## src/rtl/clk_ratio_meter.sv

```systemverilog
// clk_ratio_meter: measures period and high/low phase of a divided clock in system-clock cycles,
// with lock detection on repeated equal periods and sticky overflow on a stalled input.
module clk_ratio_meter #(
  parameter int RATIO_WIDTH = 8,
  parameter int LOCK_CNT    = 4
) (
  input  logic                   i_clk,
  input  logic                   i_rst_n,
  input  logic                   i_meas_clk,
  input  logic                   i_meas_en,
  output logic [RATIO_WIDTH-1:0] o_ratio,
  output logic [RATIO_WIDTH-1:0] o_high_cnt,
  output logic [RATIO_WIDTH-1:0] o_low_cnt,
  output logic                   o_valid,
  output logic                   o_locked,
  output logic                   o_overflow
);
  localparam logic [1:0] IDLE = 2'd0;
  localparam logic [1:0] ARM  = 2'd1;
  localparam logic [1:0] MEAS = 2'd2;
  localparam int MW = $clog2(LOCK_CNT + 1);
  localparam logic [RATIO_WIDTH-1:0] CNT_MAX = '1;
  localparam logic [MW-1:0] MATCH_MAX = MW'(LOCK_CNT);

  logic [1:0] state_q, state_d;
  logic sync1_q, sync1_d, sync2_q, sync2_d, hist_q, hist_d;
  logic [RATIO_WIDTH-1:0] cnt_q, cnt_d, ratio_q, ratio_d, high_q, high_d, low_q, low_d;
  logic [MW-1:0] match_q, match_d;
  logic valid_q, valid_d, locked_q, locked_d, ovf_q, ovf_d;
  logic rise, fall, sat;

  // Next-state: edge detection, cycle counter, FSM, captures, lock and overflow tracking
  always_comb begin
    sync1_d  = i_meas_clk;
    sync2_d  = sync1_q;
    hist_d   = sync2_q;
    rise     = sync2_q & ~hist_q;
    fall     = ~sync2_q & hist_q;
    sat      = cnt_q == CNT_MAX;
    state_d  = state_q;
    cnt_d    = rise ? RATIO_WIDTH'(1) : (sat ? cnt_q : cnt_q + 1'b1);
    ratio_d  = ratio_q;
    high_d   = high_q;
    low_d    = low_q;
    valid_d  = 1'b0;
    locked_d = locked_q;
    ovf_d    = ovf_q;
    match_d  = match_q;
    if (!i_meas_en) begin
      state_d  = IDLE;
      cnt_d    = '0;
      locked_d = 1'b0;
      ovf_d    = 1'b0;
      match_d  = '0;
    end else begin
      case (state_q)
        IDLE: begin
          cnt_d   = '0;
          state_d = ARM;
        end
        ARM: begin
          if (rise) begin
            state_d = MEAS;
          end else if (sat) begin
            ovf_d    = 1'b1;
            locked_d = 1'b0;
            match_d  = '0;
          end
        end
        MEAS: begin
          if (rise) begin
            ratio_d  = cnt_q;
            low_d    = cnt_q - high_q;
            valid_d  = 1'b1;
            match_d  = (cnt_q == ratio_q) ? ((match_q == MATCH_MAX) ? match_q : match_q + 1'b1) : MW'(1);
            locked_d = match_d == MATCH_MAX;
          end else begin
            if (fall) high_d = cnt_q;
            if (sat) begin
              ovf_d    = 1'b1;
              locked_d = 1'b0;
              match_d  = '0;
              state_d  = ARM;
            end
          end
        end
        default: state_d = IDLE;
      endcase
    end
  end

  // State registers with synchronous active-low reset
  always_ff @(posedge i_clk) begin
    if (!i_rst_n) begin
      state_q  <= IDLE;
      sync1_q  <= 1'b0;
      sync2_q  <= 1'b0;
      hist_q   <= 1'b0;
      cnt_q    <= '0;
      ratio_q  <= '0;
      high_q   <= '0;
      low_q    <= '0;
      match_q  <= '0;
      valid_q  <= 1'b0;
      locked_q <= 1'b0;
      ovf_q    <= 1'b0;
    end else begin
      state_q  <= state_d;
      sync1_q  <= sync1_d;
      sync2_q  <= sync2_d;
      hist_q   <= hist_d;
      cnt_q    <= cnt_d;
      ratio_q  <= ratio_d;
      high_q   <= high_d;
      low_q    <= low_d;
      match_q  <= match_d;
      valid_q  <= valid_d;
      locked_q <= locked_d;
      ovf_q    <= ovf_d;
    end
  end

  assign o_ratio    = ratio_q;
  assign o_high_cnt = high_q;
  assign o_low_cnt  = low_q;
  assign o_valid    = valid_q;
  assign o_locked   = locked_q;
  assign o_overflow = ovf_q;
endmodule
```

## config.mk

```make
export PLATFORM = ihp-sg13g2
export DESIGN_NAME = clk_ratio_meter
export DESIGN_NICKNAME = d
export VERILOG_FILES = /design/src/rtl/clk_ratio_meter.sv
export SDC_FILE = /design/constraint.sdc
export NUM_CORES = 1
export LEC_CHECK = 0
export BUFFER_PORTS_ARGS = -buffer_cell sg13g2_buf_4
export CORE_AREA = 20 20 114 117
export DETAILED_ROUTE_END_ITERATION = 12
export DIE_AREA = 0 0 134 137
export PLACE_DENSITY = 0.71
export SETUP_SLACK_MARGIN = 0.4
export SLEW_MARGIN = 5
export SYNTH_ARGS = -nofsm -noshare
export SYNTH_HDL_FRONTEND = slang
export SYNTH_SLANG_ARGS = --single-unit
export TNS_END_PERCENT = 1
```

## constraint.sdc

```tcl
create_clock -name i_clk -period 3.05 [get_ports i_clk]
set_input_delay 0.1525 -clock i_clk [delete_from_list [all_inputs] [get_ports i_clk]]
set_output_delay 0.1525 -clock i_clk [all_outputs]
set_load 0.005 [all_outputs]
```

==> flow_summary.ini, run 1 <==
[logic_synthesis]
avgSynthCellArea_um2 = 15.72
synth_warnings = 1
syn_area_mm2 = 0.004291
ys_seq_area_share_pct = 49.09
synth_seq_cells = 43
yosys.cell_types.count = 31
synth_ff_type = dfrbpq_1
syn_inst = 273

[placed_design]
gp_congestion = 0.4644
place_area_mm2 = 0.004981
portBuffers = 30
hpwl_mm = 5.826

[drt]
drt-vias-per-instance = 5.422
drc_errors = 0
routed_wl_mm = 7.271
wl_per_cell_um = 20.20
drtIter0Drc = 86
routed-via-count = 1952
detail_route.first_pass.iterations = 4
postRouteAntennaNets = 0

[setup_path]
start_kind = flip-flop
reg2reg_slack_ps = 1570
critPathArrivalTime_ps = 1590
criticalPathCategory = reg2reg
end_kind = flip-flop
cp_max_fo = 6
worstPathRequired_ps = 3160

[layout]
num-fill-cells = 466
layout_common_cells = dfrbpq_1, tiehi, nand2_1, buf_4, a21oi_1
finish.utilization_pct = 60.51
fin_nets = 361
num_antenna_cells = 0
syn_to_final_growth_pct = 19.75
final_area_mm2 = 0.005138
drive_gt1_share_pct = 12.78

[die]
io_pins = 31
die_h_um = 137
num_rows = 24
die_area_mm2 = 0.01836
die_w_um = 134
start_util_pct = 50.53
taps = 0
core_mm2 = 0.008491

[grt]
grt-ovfl-total = 0
track_usage_pct = 5.648
first_global_vias = 1955
grt_max_degree = 9
grt_antenna_before_repair = 0
grt_pass1_wl_mm = 11.59

[timing]
fin_crit_sh_pct = 48.63
setup_viol = 0
drv_fanout = 0
whs_ps = 81.78
max_slew.worst_pin.slew_ps = 322.5
rsz0062_at_grt = false
period_minus_slack_ps = 1483
slew_violations = 0
hold_viol_final = 0
max_freq_ghz = 0.6742
fin_tns_setup_ps = 0
skew_ps = 5.174
relSlewSlack_pct = 87.14

[cts]
clock_latency_ps = 230
cts_setup_buffers = 0
cts_tree = done
root_buffer = buf_4
postCtsHoldBufs = 0
numCtsBuffers = 9
htreeDepth = 3
ctsResizeCount = 0
cts_buffer_depth = 2
path_clk_slew_ps = 50
cts_sinks = 43

[flow_run]
max-cap-violations = 0

[power]
internal_power_uw = 881.8
ir_drop_v = 0.001610
p_leak_nw = 231.2
p_per_area_mw_per_mm2 = 199.8
power_frac_comb_pct = 2.0
p_sw_uw = 144.5
switching_share_pct = 14.07
clkPwrFrac_pct = 23.5
p_seq_share_pct = 74.5

[hold_path]
hold_path_class = in2reg

[status]
status = complete, no violations
power by group through the flow:
stage	Clock (mW)	Combinational, mW	Sequential (mW)
final	0.242	0.0203	0.765
after global routing	0.267	0.0238	0.763
after CTS	0.248	0.0197	0.764
after detailed placement	0	0.0197	0.775
after global placement	0	0.0196	0.774
after floorplan	0	0.0138	0.774
worst max-delay path: stages, from the launching register on:
cell	delay, ps
dfrbpq_1	220
buf_1	150
and3_2	190
nand4_1	250
nor3_2	170
a221oi_1	190
a21oi_1	120
o21ai_1	70
worst paths after layout:
check / from / to / cells after the start
hold reg to reg: sync1_q / hist_d / 1
hold / removal: i_meas_clk / sync1_q / 2
setup reg to reg: cnt_q[2] / match_q[1] / 7
setup / recovery: cnt_q[2] / match_q[1] / 7
per-stage QoR:
step | setup WS, ps | cells | power [mW]
floorplan | 1887 | 315 | 0.7880
global placement | 1666 | 346 | 0.7940
detailed placement | 1588 | 346 | 0.7943
CTS | 1570 | 360 | 1.032
global route | 1486 | 360 | 1.054
finish | 1567 | 360 | 1.026
metal layers:
metal   up-vias  track usage (%)  wire (µm)
Metal5        -                0          0
Metal3       29            9.286       3292
Metal4        0                0        125
Metal2      846            13.76       3853
Metal1     1077                -          -
cell families after synthesis:
logic type	synth area share (%)
AND/OR/NAND/NOR	26.34
AO/OA/AOI/OAI	12.85
flip-flops	49.09
buffers and inverters	5.455
XOR/XNOR	6.089
other	0.1691
Yosys cell counts (6+ instances only):
cell,number,area (µm²)
a21oi_1,34,308.4
inv_1,15,81.65
and2_1,6,54.43
dfrbpq_1,43,2107
nor2_1,19,137.9
nand2b_1,18,163.3
nor3_1,7,63.50
xnor2_1,7,101.6
o21ai_1,14,127.0
buf_1,8,58.06
xor2_1,11,159.7
nand2_1,39,283.0
registers in the layout, summed over array words and instances, names as in the netlist:
| register | count |
|---|---|
| o_ratio | 8 |
| match_q | 3 |
| o_high_cnt | 8 |
| state_q | 2 |
| hist_d | 1 |
| hist_q | 1 |
| o_low_cnt | 8 |
| o_valid | 1 |
| o_locked | 1 |
| sync1_q | 1 |
| cnt_q | 8 |
| o_overflow | 1 |
cell type report:
cell class / count / area [µm²] / share of cell area [%]
Multi-Input combinational cell: 201 / 1943 / 37.82
Clock inverter: 5 / 27.22 / 0.5297
Clock buffer: 9 / 130.6 / 2.542
Sequential cell: 43 / 2107 / 41.00
Inverter: 15 / 81.65 / 1.589
Tie cell: 43 / 312.1 / 6.073
Timing Repair Buffer: 44 / 537.1 / 10.45
Power figures use the tool's default switching activity.
==> run 2, diff against run 1 <==
--- a/config.mk
+++ b/config.mk
@@ -5,10 +5,11 @@
 export SDC_FILE = /design/constraint.sdc
 export NUM_CORES = 1
 export LEC_CHECK = 0
+export ABC_AREA = 1
 export BUFFER_PORTS_ARGS = -buffer_cell sg13g2_buf_4
-export CORE_AREA = 20 20 114 117
+export CORE_AREA = 20 20 111 114
 export DETAILED_ROUTE_END_ITERATION = 12
-export DIE_AREA = 0 0 134 137
+export DIE_AREA = 0 0 131 134
 export PLACE_DENSITY = 0.71
 export SETUP_SLACK_MARGIN = 0.4
 export SLEW_MARGIN = 5
==> constraint.sdc (replaced) <==
create_clock -name i_clk -period 1.5 [get_ports i_clk]
set_input_delay 0.075 -clock i_clk [delete_from_list [all_inputs] [get_ports i_clk]]
set_output_delay 0.075 -clock i_clk [all_outputs]
set_load 0.005 [all_outputs]
==> run 2 against run 1 <==
Die area decreased by 4.4%. Area after synthesis decreased by 6.1%. Clock skew about the same. Worst setup slack got worse by 1300 ps. Critical path depth increased by 5. Final cell count increased by 2.2%. Critical path type unchanged. Critical endpoint is now cnt_q[6]. Largest power group unchanged.
==> flow_summary.ini, run 2 <==
[die]
taps = 0
die_w_um = 131
die_h_um = 134
num_rows = 24
start_util_pct = 48.94
io_pins = 31
die_area_mm2 = 0.01755
core_mm2 = 0.008230

[cts]
cts_sinks = 43
path_clk_slew_ps = 50
cts_buffer_depth = 2
root_buffer = buf_4
htreeDepth = 3
clock_latency_ps = 230
cts_tree = done
numCtsBuffers = 9

[logic_synthesis]
synth.top_cell.area_share_pct = 52.30
syn_area_mm2 = 0.004028
ys_seq_area_share_pct = 52.30
synth_seq_cells = 43
synthTopCellsByCount = dfrbpq_1, inv_1, a21oi_1, nand2_1, o21ai_1
synth.area.top_cells = dfrbpq_1, a21oi_1, nand2_1
syn_inst = 252
yosys.cell_types.count = 26
synth_area_leader_cell = dfrbpq_1
synth_warnings = 1
avgSynthCellArea_um2 = 15.98
synth_ff_type = dfrbpq_1
post-synth-top-count-cell = dfrbpq_1

[flow_run]
max-cap-violations = 0

[power]
p_leak_nw = 217.6
ir_drop_v = 0.002387
p_per_area_mw_per_mm2 = 409.7

[timing]
skew_ps = 4.810
setup_viol = 0
fin_crit_sh_pct = 84.14
hold_viol_final = 0
rsz0062_at_grt = true
period_minus_slack_ps = 1262
max_slew.worst_pin.slew_ps = 317.8
drv_fanout = 0
fin_tns_setup_ps = 0
relSlewSlack_pct = 87.33
slew_violations = 0
max_freq_ghz = 0.7924

[layout]
syn_to_final_growth_pct = 28.20
fin_cells = 368
layout_commonest_cell = tiehi
fin_nets = 367
layout_common_cells = tiehi, buf_4, dfrbpq_1
num_antenna_cells = 0
drive_gt1_share_pct = 22.55

[drt]
postRouteAntennaNets = 0
detail_route.first_pass.iterations = 4
routed-via-count = 1838
drc_errors = 0
routed_wl_mm = 7.059
drt-vias-per-instance = 4.995
drtIter0Drc = 76
wl_per_cell_um = 19.18

[placed_design]
portBuffers = 30
gp_congestion = 0.4826
hpwl_mm = 5.228
dp.cells = 325

[setup_path]
reg2reg_slack_ps = 240
cp_max_fo = 4
end_kind = flip-flop
criticalPathCategory = reg2reg
worst_r2r_endpoint = cnt_q[6]
reg2reg_depth = 12
cp-endpoint = cnt_q[6]
startpoint = cnt_q[0]
start_kind = flip-flop
worstPathRequired_ps = 1610
critPathArrivalTime_ps = 1370
r2r_start = cnt_q[0]

[status]
status = complete, no violations

[grt]
grt-ovfl-total = 0
first_global_vias = 1809
grt_pass1_wl_mm = 11.37
grt_antenna_before_repair = 0
grt_max_degree = 9
track_usage_pct = 5.901

[hold_path]
hold_path_class = in2reg
-- run 2: final cells by class --
class                      instances  area, µm²
sequential                        43       2116
clock inverter                     5      27.22
timing repair buffer              66      711.2
inverter                          38      226.8
fill                             438       3066
multi-input combinational        162       1626
tie                               43      312.1
clock buffer                      11      145.2
-- run 2: where the power goes --
group	switching, mW	internal (mW)
clock network	0.266	0.245
logic	0.0353	0.0132
registers	0.00245	1.55
-- run 2: cell families (layout without fill, tap and decap cells) --
family                 count (synthesis)  in the layout  share of synthesized area (%)
flip-flops                            43             43                          52.30
AND/OR/NAND/NOR                       79             79                          17.70
other                                  1             43                         0.1802
buffers and inverters                 46            120                          7.433
AO/OA/AOI/OAI                         59             59                          13.73
XOR/XNOR                              24             24                          8.649
-- run 2: worst min-delay path by stage --
stage	slack (ps)	start	depth (start not counted)	to
6_report	20	i_rst_n	3	sync1_q
3_3_place_gp	230	i_meas_clk	3	sync1_q
4_1_cts	20	i_rst_n	3	hist_q
5_1_grt	5	i_rst_n	3	hist_d
2_1_floorplan	160	i_meas_clk	2	sync1_q
3_5_place_dp	230	i_meas_clk	3	sync1_q
-- run 2: routing by layer --
layer	track usage [%]	routed length (µm)	up-vias
Metal1	-	-	1029
Metal2	16.51	4115	777
Metal3	8.288	2794	32
Metal4	0	149	0
Metal5	0	0	-
-- run 2: critical path: stages, from the launching register on --
cell      delay [ps]
dfrbpq_2         230
inv_4             40
nor3_2            80
nand3_1          120
nor2_2           110
buf_1             90
buf_1             80
buf_1             80
buf_1             70
buf_1             60
buf_1             60
o21ai_1           60
a21oi_1           70
-- run 2: stage by stage --
| stage | util [%] | total power, mW | hold slack, ps | cell area, µm² | worst slack, ps |
|---|---|---|---|---|---|
| final | 62.74 | 2.116 | 22.24 | 5164 | 237.9 |
| after global routing | 62.74 | 2.186 | 5.480 | 5164 | 121.5 |
| after CTS | 62.48 | 2.139 | 15.04 | 5142 | 289.8 |
| after detailed placement | 57.94 | 1.620 | 226.8 | 4768 | 225.7 |
| after global placement | 57.94 | 1.619 | 225.0 | 4768 | 229.7 |
| after floorplan | - | 1.607 | 158.1 | 4340 | 388.3 |
-- run 2: what timing repair did --
action / 4_1_cts / 5_1_grt
pin swaps: 8 / 2
hold buffers: 1 / 0
endpoints found under the hold margin: 1 / 0
setup endpoints to repair: 25 / 36
resized for setup: 5 / 0
setup buffers: 23 / 3
==> run 3, diff against run 2 <==
==> constraint.sdc (replaced) <==
create_clock -name i_clk -period 1.3 [get_ports i_clk]
set_input_delay 0.065 -clock i_clk [delete_from_list [all_inputs] [get_ports i_clk]]
set_output_delay 0.065 -clock i_clk [all_outputs]
set_load 0.005 [all_outputs]
==> run 3 against run 2 <==
The run now ends with negative setup slack unresolved. Combinational power grew 22%. Sequential share of layout area shrank 1.3 points. Clock-buffer cell count is the same. Highest routed layer unchanged.
==> flow_summary.ini, run 3 (synthesized netlist as in run 2, its figures left out) <==
[timing]
period_minus_slack_ps = 1302
drv_fanout = 0
rsz0062_at_grt = true
setup_viol = 1
max_freq_ghz = 0.7681
skew_ps = 7.117
relSlewSlack_pct = 87.99
slew_violations = 0
whs_ps = 12.02
fin_tns_setup_ps = -1.950
max_slew.worst_pin.slew_ps = 301.2
setup_slack_ps = -1.950
hold_viol_final = 0
fin_crit_sh_pct = 100.1

[layout]
num-fill-cells = 433
layout_common_cells = tiehi, buf_4, dfrbpq_1
fin_nets = 378
layout_commonest_cell = tiehi
fin_cells = 379
final_area_mm2 = 0.005334
drive_gt1_share_pct = 24.80
syn_to_final_growth_pct = 32.43
finish.utilization_pct = 64.81
num_antenna_cells = 0

[setup_path]
start_kind = flip-flop
worst_r2r_endpoint = cnt_q[6]
r2r_start = cnt_q[1]
end_kind = flip-flop
reg2reg_depth = 13
cp_max_fo = 4
criticalPathCategory = reg2reg
reg2reg_slack_ps = -2
critPathArrivalTime_ps = 1420
worstPathRequired_ps = 1410

[hold_path]
min_from = i_rst_n
hold_end = hist_d
hold_path_depth = 3
hold_path_class = in2reg

[cts]
htreeDepth = 3
path_clk_slew_ps = 50
numCtsBuffers = 9
root_buffer = buf_4
cts_tree = done
cts_buffer_depth = 2
clock_latency_ps = 230
cts_sinks = 43

[drt]
drc_errors = 0
postRouteAntennaNets = 0
routed_wl_mm = 7.021
drt-vias-per-instance = 4.836
drtIter0Drc = 62
routed-via-count = 1833
detail_route.first_pass.iterations = 4
wl_metal3_mm = 2.699
wl_per_cell_um = 18.53
drt-metal2-wl_mm = 4.197
wl_metal4_um = 124

[power]
p_sw_uw = 366.1
clkPwrFrac_pct = 24.6
power_frac_comb_pct = 2.4
p_seq_share_pct = 73.0
p_leak_nw = 209.2
power_mw = 2.458
p_per_area_mw_per_mm2 = 460.8
ir_drop_v = 0.003954
internal_power_mw = 2.092
switching_share_pct = 14.89

[die]
die_w_um = 131
core_mm2 = 0.008230
die_h_um = 134
num_rows = 24
taps = 0
io_pins = 31
die_area_mm2 = 0.01755
start_util_pct = 48.94

[grt]
grt_max_degree = 9
grt_pass1_wl_mm = 11.09
first_global_vias = 1820
grt_antenna_before_repair = 0
track_usage_pct = 5.674
grt-ovfl-total = 0

[status]
violations = negative setup slack
status = finished with violations

[placed_design]
dp.cells = 330
portBuffers = 30
dp_worst_setup_slack_ps = -10.10
hpwl_mm = 5.131
place_area_mm2 = 0.004812
gp_congestion = 0.4838

[flow_run]
max-cap-violations = 0
run 3: cell count changes in the layout (fill, tap and decap cells not counted), sizes merged:
cell | previous run | this run
dlygate4sd3 | 1 | 2
buf | 76 | 86
run 3: area by class of cell:
class / instances / area, µm² / share of cell area, %
sequential: 43 / 2114 / 39.63
clock inverter: 5 / 27.22 / 0.5102
inverter: 38 / 237.7 / 4.456
multi-input combinational: 162 / 1647 / 30.88
timing repair buffer: 77 / 851.0 / 15.95
tie: 43 / 312.1 / 5.850
clock buffer: 11 / 145.2 / 2.721
run 3: worst max path at each step:
stage | endpoint | depth (start not counted) | from
final | cnt_q[6] | 13 | cnt_q[1]
after global routing | o_low_cnt[7] | 16 | cnt_q[2]
after CTS | cnt_q[6] | 13 | cnt_q[1]
after detailed placement | cnt_q[4] | 13 | cnt_q[0]
after global placement | cnt_q[4] | 13 | cnt_q[0]
after floorplan | o_low_cnt[7] | 15 | cnt_q[1]
run 3: worst max-delay path, stage by stage (launching register included):
cell      delay (ps)
dfrbpq_2         210
inv_2             40
nor3_2            80
nand3_1          130
nor2_2           120
buf_1             90
buf_1             70
buf_1             60
buf_1             60
buf_1             70
buf_1             70
buf_1             60
o21ai_1           50
a21oi_1           60
run 3: timing repair:
| action | CTS | global route |
|---|---|---|
| hold buffers | 1 | 1 |
| endpoints found under the hold margin | 1 | 1 |
| setup buffers | 29 | 2 |
| pin swaps | 5 | 16 |
| endpoints found under the setup margin | 40 | 40 |
| gates resized for setup | 3 | 16 |
run 3: power groups by stage:
stage / Combinational (mW) / Clock [mW] / Sequential, mW
final: 0.0592 / 0.606 / 1.79
after global placement: 0.0496 / 0 / 1.82
after detailed placement: 0.0495 / 0 / 1.82
after CTS: 0.0544 / 0.618 / 1.79
after floorplan: 0.0364 / 0 / 1.82
after global routing: 0.0679 / 0.666 / 1.79
run 3: metal layers:
layer	vias to the layer above	GRT usage, %	part of all wire (%)
Metal1	1045	-	-
Metal2	754	15.87	60
Metal3	34	7.969	38
Metal4	0	0	1.8
Metal5	-	0	0
